<file path="config.mk">
export PLATFORM = asap7
export DESIGN_NAME = nabp_processing_swap_control
export DESIGN_NICKNAME = d
export VERILOG_FILES = /design/src/rtl/nabp_processing_swap_control.sv
export SDC_FILE = /design/constraint.sdc
export NUM_CORES = 1
export LEC_CHECK = 0
export BUFFER_PORTS_ARGS = -buffer_cell BUFx2_ASAP7_75t_R
export CAP_MARGIN = 20
export CORE_AREA = 2 2 19 15
export CORNER = BC
export DETAILED_ROUTE_END_ITERATION = 6
export DIE_AREA = 0 0 21 17
export HOLD_SLACK_MARGIN = 8.0
export PLACE_DENSITY = 0.84
export SLEW_MARGIN = 15
export SYNTH_ARGS = -nofsm -noshare
export SYNTH_HDL_FRONTEND = slang
export SYNTH_SLANG_ARGS = --single-unit
</file>
<file path="constraint.sdc">
# times in ps, capacitances in fF
create_clock -name clk -period 850 [get_ports clk]
set_clock_uncertainty 15 [all_clocks]
set_input_delay 42.5 -clock clk [delete_from_list [all_inputs] [get_ports clk]]
set_output_delay 42.5 -clock clk [all_outputs]
set_load 2 [all_outputs]
</file>
<file path="src/rtl/nabp_processing_swap_control.sv">
// Run sequencer for two back-projection units: hands out N_ANGLES iterations with their
// accumulator bases, keeps buffer swaps in grant order and tracks iterations still shifting.
module nabp_processing_swap_control #(
    parameter int N_ANGLES = 180,
    parameter int ACC_W    = 16
) (
    input  logic             clk,
    input  logic             reset,
    input  logic             start,
    output logic             busy,
    output logic             done,
    output logic [1:0]       dbg_state,
    input  logic [ACC_W-1:0] cfg_sh_init,
    input  logic [ACC_W-1:0] cfg_sh_step,
    input  logic [ACC_W-1:0] cfg_mp_init,
    input  logic [ACC_W-1:0] cfg_mp_init_step,
    input  logic [ACC_W-1:0] cfg_mp_step,
    input  logic             sw_next_itr_0,
    output logic             sw_next_itr_ack_0,
    input  logic             sw_swap_0,
    output logic             sw_swap_ack_0,
    input  logic             sh_shift_done_0,
    input  logic             sw_next_itr_1,
    output logic             sw_next_itr_ack_1,
    input  logic             sw_swap_1,
    output logic             sw_swap_ack_1,
    input  logic             sh_shift_done_1,
    output logic [ACC_W-1:0] sw_sh_accu_base,
    output logic [ACC_W-1:0] sw_mp_accu_init,
    output logic [ACC_W-1:0] sw_mp_accu_base
);

    typedef enum logic [1:0] {
        S_IDLE  = 2'd0,
        S_RUN   = 2'd1,
        S_DRAIN = 2'd2
    } state_t;

    localparam logic [7:0] K_LAST = 8'(N_ANGLES);

    state_t           state_q, state_d;
    logic [7:0]       k_q, k_d;
    logic [ACC_W-1:0] sh_acc_q, sh_acc_d;
    logic [ACC_W-1:0] mpi_acc_q, mpi_acc_d;
    logic [ACC_W-1:0] mp_acc_q, mp_acc_d;
    logic [ACC_W-1:0] sh_step_q, sh_step_d;
    logic [ACC_W-1:0] mpi_step_q, mpi_step_d;
    logic [ACC_W-1:0] mp_step_q, mp_step_d;
    logic             rr_q, rr_d;
    logic [8:0]       out_q, out_d;
    logic             q0_q, q0_d;
    logic             q1_q, q1_d;
    logic [1:0]       qcnt_q, qcnt_d;
    logic             done_q, done_d;

    logic can_grant, gnt0, gnt1, granted, gnt_id;
    logic swap0, swap1, popped;

    // Grants stall while both swap-order slots are occupied so no swap is ever lost.
    always_comb begin
        can_grant = (state_q == S_RUN) && (qcnt_q != 2'd2);
        gnt0      = can_grant && sw_next_itr_0 && (!sw_next_itr_1 || !rr_q);
        gnt1      = can_grant && sw_next_itr_1 && (!sw_next_itr_0 || rr_q);
        granted   = gnt0 || gnt1;
        gnt_id    = gnt1;
        swap0     = (qcnt_q != 2'd0) && !q0_q && sw_swap_0;
        swap1     = (qcnt_q != 2'd0) && q0_q && sw_swap_1;
        popped    = swap0 || swap1;
    end

    always_comb begin
        state_d    = state_q;
        k_d        = k_q;
        sh_acc_d   = sh_acc_q;
        mpi_acc_d  = mpi_acc_q;
        mp_acc_d   = mp_acc_q;
        sh_step_d  = sh_step_q;
        mpi_step_d = mpi_step_q;
        mp_step_d  = mp_step_q;
        rr_d       = rr_q;
        out_d      = out_q;
        q0_d       = q0_q;
        q1_d       = q1_q;
        qcnt_d     = qcnt_q;
        done_d     = 1'b0;

        if (granted) begin
            k_d       = k_q + 8'd1;
            sh_acc_d  = sh_acc_q + sh_step_q;
            mpi_acc_d = mpi_acc_q + mpi_step_q;
            mp_acc_d  = mp_acc_q + mp_step_q;
            rr_d      = !gnt_id;
        end

        if (granted && popped) begin
            q0_d = (qcnt_q == 2'd1) ? gnt_id : q1_q;
        end else if (granted) begin
            if (qcnt_q == 2'd0) q0_d = gnt_id;
            else                q1_d = gnt_id;
            qcnt_d = qcnt_q + 2'd1;
        end else if (popped) begin
            q0_d   = q1_q;
            qcnt_d = qcnt_q - 2'd1;
        end

        if (state_q != S_IDLE) begin
            out_d = out_q + {8'd0, granted} - {8'd0, sh_shift_done_0} - {8'd0, sh_shift_done_1};
        end

        case (state_q)
            S_IDLE: begin
                if (start) begin
                    state_d    = S_RUN;
                    k_d        = 8'd0;
                    sh_acc_d   = cfg_sh_init;
                    mpi_acc_d  = cfg_mp_init;
                    mp_acc_d   = '0;
                    sh_step_d  = cfg_sh_step;
                    mpi_step_d = cfg_mp_init_step;
                    mp_step_d  = cfg_mp_step;
                    rr_d       = 1'b0;
                    out_d      = 9'd0;
                    qcnt_d     = 2'd0;
                    q0_d       = 1'b0;
                    q1_d       = 1'b0;
                end
            end
            S_RUN: begin
                if (k_d == K_LAST) state_d = S_DRAIN;
            end
            S_DRAIN: begin
                // Looking at the next count makes done follow the last shift-done by one cycle.
                if (out_d == 9'd0) begin
                    state_d = S_IDLE;
                    done_d  = 1'b1;
                end
            end
            default: state_d = S_IDLE;
        endcase
    end

    always_ff @(posedge clk or posedge reset) begin
        if (reset) begin
            state_q    <= S_IDLE;
            k_q        <= 8'd0;
            sh_acc_q   <= '0;
            mpi_acc_q  <= '0;
            mp_acc_q   <= '0;
            sh_step_q  <= '0;
            mpi_step_q <= '0;
            mp_step_q  <= '0;
            rr_q       <= 1'b0;
            out_q      <= 9'd0;
            q0_q       <= 1'b0;
            q1_q       <= 1'b0;
            qcnt_q     <= 2'd0;
            done_q     <= 1'b0;
        end else begin
            state_q    <= state_d;
            k_q        <= k_d;
            sh_acc_q   <= sh_acc_d;
            mpi_acc_q  <= mpi_acc_d;
            mp_acc_q   <= mp_acc_d;
            sh_step_q  <= sh_step_d;
            mpi_step_q <= mpi_step_d;
            mp_step_q  <= mp_step_d;
            rr_q       <= rr_d;
            out_q      <= out_d;
            q0_q       <= q0_d;
            q1_q       <= q1_d;
            qcnt_q     <= qcnt_d;
            done_q     <= done_d;
        end
    end

    // Handshake: each ack is high only in the same cycle as its request and means accepted.
    assign sw_next_itr_ack_0 = gnt0;
    assign sw_next_itr_ack_1 = gnt1;
    assign sw_swap_ack_0     = swap0;
    assign sw_swap_ack_1     = swap1;
    assign sw_sh_accu_base   = sh_acc_q;
    assign sw_mp_accu_init   = mpi_acc_q;
    assign sw_mp_accu_base   = mp_acc_q;
    assign busy              = (state_q != S_IDLE);
    assign done              = done_q;
    assign dbg_state         = state_q;

endmodule
</file>
==> summary.md <==
Wire length of the first global-routing pass: 5100 um. A synthesized cell averages 0.140 sq um. The number of design rule violations left after detail routing was 0; the final cell area excluding filler cells was 165 sq um. The tools report the synthesized cell area as 128 sq um.

In this run the worst path has a maximum fanout of 46. The family with the most delay on the worst path was simple AND/OR/NAND/NOR gates. In the synthesized netlist the async set-or-reset flop fraction comes to 100%.

Worst-path cell with the longest stage delay: NAND2x1_ASAP7_75t_R. The tools report the final count of pins violating max slew as 0. Layout overhead on the synthesized area: 28.8%. The category of the most critical setup path is register to register.

After the first detailed-routing iteration, the DRC count stood at 280. TritonCTS built the clock tree. After clock tree synthesis, the clock-pin slew on the worst setup and hold paths is 13 ps.

The commonest non-fill, non-tap cell in the layout is BUFx2_ASAP7_75t_R. In this run the static leakage power is 0.0926 uW. For the worst setup path, the data required time is 892 ps.

The routed design uses 433 um of M4 wire. For the number of inserted diodes, the log shows 0. The H-tree was split into 4 levels.

After global routing the overflow that remains totals 0. The logs give 28.6% for the worst slew slack as a fraction of its limit and 3.36 mV for the worst-case vdd ir drop. Synthesis instantiated 44 different standard cells from the library. The filler cells instantiated in the layout total 956. 145 I/O pins were placed. The kind of start point of the critical path is a register. Counting I/O delays and the setup requirement, the final critical path takes 439 ps. The total cell area at the placement stage came out at 142 sq um. Endpoint of the most critical register-to-register path: sw_sh_accu_base[13]$_DFF_PP0_. The net count of the finished layout is 1,468.

The tools report the startpoint of the worst-slack reg-to-reg timing path as qcnt_q[1]$_DFF_PP0_. The root cell of the clock tree was BUFx4_ASAP7_75t_R. In the finished design, the share of the clock period the worst path needs comes to 51.7%. Synthesized netlist cell count: 912. The tools report the detailed-route via count as 10,900. The count of buffering cells on the critical path with inverters included was 2; the final worst hold slack was 11.0 ps.

The total area inside the core boundary comes to 214 sq um. Counting cells, the worst reg-to-reg path comes to 7. Of the total power, combinational logic draws 64.3%. The clock passes through at most 2 buffers.

The count of buffers added on input and output ports is 144. The analysis attributes to net switching a power of 924 uW. The slew at the pin closest to its max-slew limit works out to 229 ps. For the worst setup path, the data arrival time is 482 ps.

Setup slack on the worst reg-to-reg path comes out at 411 ps. Of the total power, registers draw 24.5%. Setup repair after global routing left no endpoint under its margin. The tools report the count of final hold-check violations as 0. Dividing total power by cell area gives a power density of 14,200 nW/um^2. The proportion of total power due to net switching was 39.5%. Traced cell by cell, the critical path runs through INVx1 -> AO211x2 -> OR2x2 -> NAND2x1 -> OA211x2 -> OA22x2 -> BUFx2.

The weighted congestion at the end of routability-driven global placement was 0.575. The final layout contains routed wiring with a total length of 3280 um. In this run, synthesis produced a sequential element count of 121.

In the routed layout, each cell is associated on average with a via count of 7.38. The fraction of post-synthesis cell area in the top cell type by area is 35.9%. The die height was 17 um; the count of clock tree sinks was 121. By area the synthesized netlist is led by DFFASRHQNx1_ASAP7_75t_R 36%, OA21x2_ASAP7_75t_R 5.6%, XNOR2x2_ASAP7_75t_R 5.1%.

Detailed-routing wirelength on M2: 1140 um. The run gives 1 as the Yosys warning count. Effective utilization at floorplan: 59.6%. For hold timing, the worst endpoint is mp_step_q[15]$_DFFE_PP0P_.

The library cells used most frequently in the layout, excluding fill and tap cells, are 379 x BUFx2_ASAP7_75t_R, 121 x DFFASRHQNx1_ASAP7_75t_R, 121 x TIEHIx1_ASAP7_75t_R. The final-layout setup total negative slack was 0 ps. For the maximum clock rate, the log shows 2280 MHz. The run gives 10,100 as the via count of the first global-routing pass. The run finished with clean final reports. The clock network is responsible for 11.2% of the overall power. The number of nets still failing antenna checks after routing is 0.

The tools report the post-CTS repair timing setup buffer count as 0. Dividing the detail-routed wire length by the instance count gives 2.22 um. The path class of the tightest hold or removal check is input port to register. The leading register cell type out of synthesis was DFFASRHQNx1_ASAP7_75t_R. In this run the most critical hold path is launched from cfg_mp_step[15]. Final HPWL from detailed placement: 2130 um. The run gives 1420 uW as the internal portion of total power. Across every metal layer, demand over resource in global routing totals 11.1%.

Summing internal, switching and leakage power gives 2340 uW. In this run the horizontal extent of the chip is 21 um. At the later pin of the worst-skew pair, clock insertion delay measures 63 ps. The tools report the nature of the critical path endpoint as a register. For the detailed-routing iteration count for the pre-antenna-repair pass, the log shows 4.

Uppermost layer routed: M6. For the row count, the log shows 47. Cells with a size suffix above 1 make up 51.1% of the layout. The post-synthesis cell type with the largest combined area was DFFASRHQNx1_ASAP7_75t_R. Setup violations remaining at the end of the flow were counted as 0. Along the worst hold path, the cell count comes to 6.

Total die area: 357 sq um. Entering global routing, the biggest net connects 65 pins. Buffers inserted during clock tree synthesis total 17. On the worst path, the slowest cell contributes a delay of 108 ps. Across the run, the number of max-cap violations was 0. Summing the sequential cell areas from Yosys gives 35.9% of the chip area. The routed design uses 1620 um of M3 wire.
[worst max path at each step]
stage	slack, ps	startpoint	end	depth (start not counted)
after floorplan	464	out_q[0]$_DFF_PP0_	done$_DFF_PP0_	13
after global placement	433	qcnt_q[1]$_DFF_PP0_	sw_sh_accu_base[13]$_DFF_PP0_	6
after detailed placement	430	qcnt_q[1]$_DFF_PP0_	sw_sh_accu_base[13]$_DFF_PP0_	6
after CTS	413	qcnt_q[1]$_DFF_PP0_	sw_sh_accu_base[11]$_DFF_PP0_	7
after global routing	406	qcnt_q[1]$_DFF_PP0_	sw_sh_accu_base[13]$_DFF_PP0_	7
final	411	qcnt_q[1]$_DFF_PP0_	sw_sh_accu_base[13]$_DFF_PP0_	7
[power by group through the flow]
stage	combinational (uW)	clock, uW	sequential [uW]
after global placement	1370	0	570
after global routing	1560	269	582
after CTS	1490	261	569
after detailed placement	1380	0	572
after floorplan	1320	0	493
final	1500	261	574
[stage by stage]
step                worst slack [ps]  cells  util (%)
CTS                              413   1477      76.8
global route                     406   1478      76.8
detailed placement               430   1211      66.3
finish                           411   1478      76.8
floorplan                        464   1032         -
global placement                 433   1211      66.3
[timing repair]
item | 4_1_cts | 5_1_grt
resized for setup | 0 | 0
hold buffers | 234 | 1
hold endpoints to repair | 148 | 3
[logic make-up after synthesis]
| logic type | count (synthesis) | synth area share, % |
|---|---|---|
| AO/OA/AOI/OAI | 291 | 27.6 |
| AND/OR/NAND/NOR | 243 | 17.4 |
| buffers and inverters | 156 | 6.84 |
| flip-flops | 121 | 35.9 |
| XOR/XNOR | 70 | 8.80 |
| adder cells (fa/ha/maj) | 30 | 3.53 |
| other | 1 | 0.0342 |
[synth_stat cells, drive strengths merged (9+ instances only)]
| library cell | instances |
|---|---|
| DFFASRHQN | 121 |
| INV | 94 |
| OA21 | 70 |
| BUF | 62 |
| NAND2 | 57 |
| AO21 | 55 |
| OR2 | 46 |
| XNOR2 | 43 |
| OAI21 | 37 |
| AND2 | 32 |
| NOR2 | 27 |
| XOR2 | 27 |
| OR3 | 26 |
| AND3 | 25 |
| MAJ | 22 |
| AOI21 | 21 |
| OA211 | 18 |
| AO221 | 16 |
| AO32 | 13 |
| OA22 | 12 |
| AO22 | 11 |
| AOI211 | 10 |
| OR5 | 9 |
[registers in the layout (all words and copies together), names as in the netlist]
register	cells
sw_sh_accu_base	16
out_q	9
dbg_state	2
mp_step_q	16
k_q	8
qcnt_q	2
mpi_step_q	16
rr_q	1
q0_q	1
done	1
q1_q	1
sh_step_q	16
sw_mp_accu_init	16
sw_mp_accu_base	16
[metal layers]
| metal | global-route usage (%) | up-vias |
|---|---|---|
| M1 | - | 3950 |
| M2 | 24.7 | 6009 |
| M3 | 22.6 | 841 |
| M4 | 4.15 | 111 |
| M5 | 2.59 | 2 |
| M6 | 0 | 0 |
| M7 | 0 | - |
[final cells by class]
| type | instances | area (sq um) | area share (%) |
|---|---|---|---|
| Clock inverter | 8 | 0.656 | 0.398 |
| Tap cell | 94 | 2.74 | 1.66 |
| Timing Repair Buffer | 382 | 27.9 | 16.9 |
| Multi-Input combinational cell | 634 | 73.3 | 44.5 |
| Tie cell | 121 | 5.29 | 3.21 |
| Clock buffer | 24 | 4.83 | 2.93 |
| Inverter | 94 | 4.16 | 2.52 |
| Sequential cell | 121 | 45.9 | 27.8 |
[tightest hold or removal path, delay by kind of cell]
kind / cells / cell delay [ps]
buf+inv: 4 / 47
simple gates: 1 / 6
compound gates: 1 / 5
No activity file was read; power rests on OpenSTA's default activity.
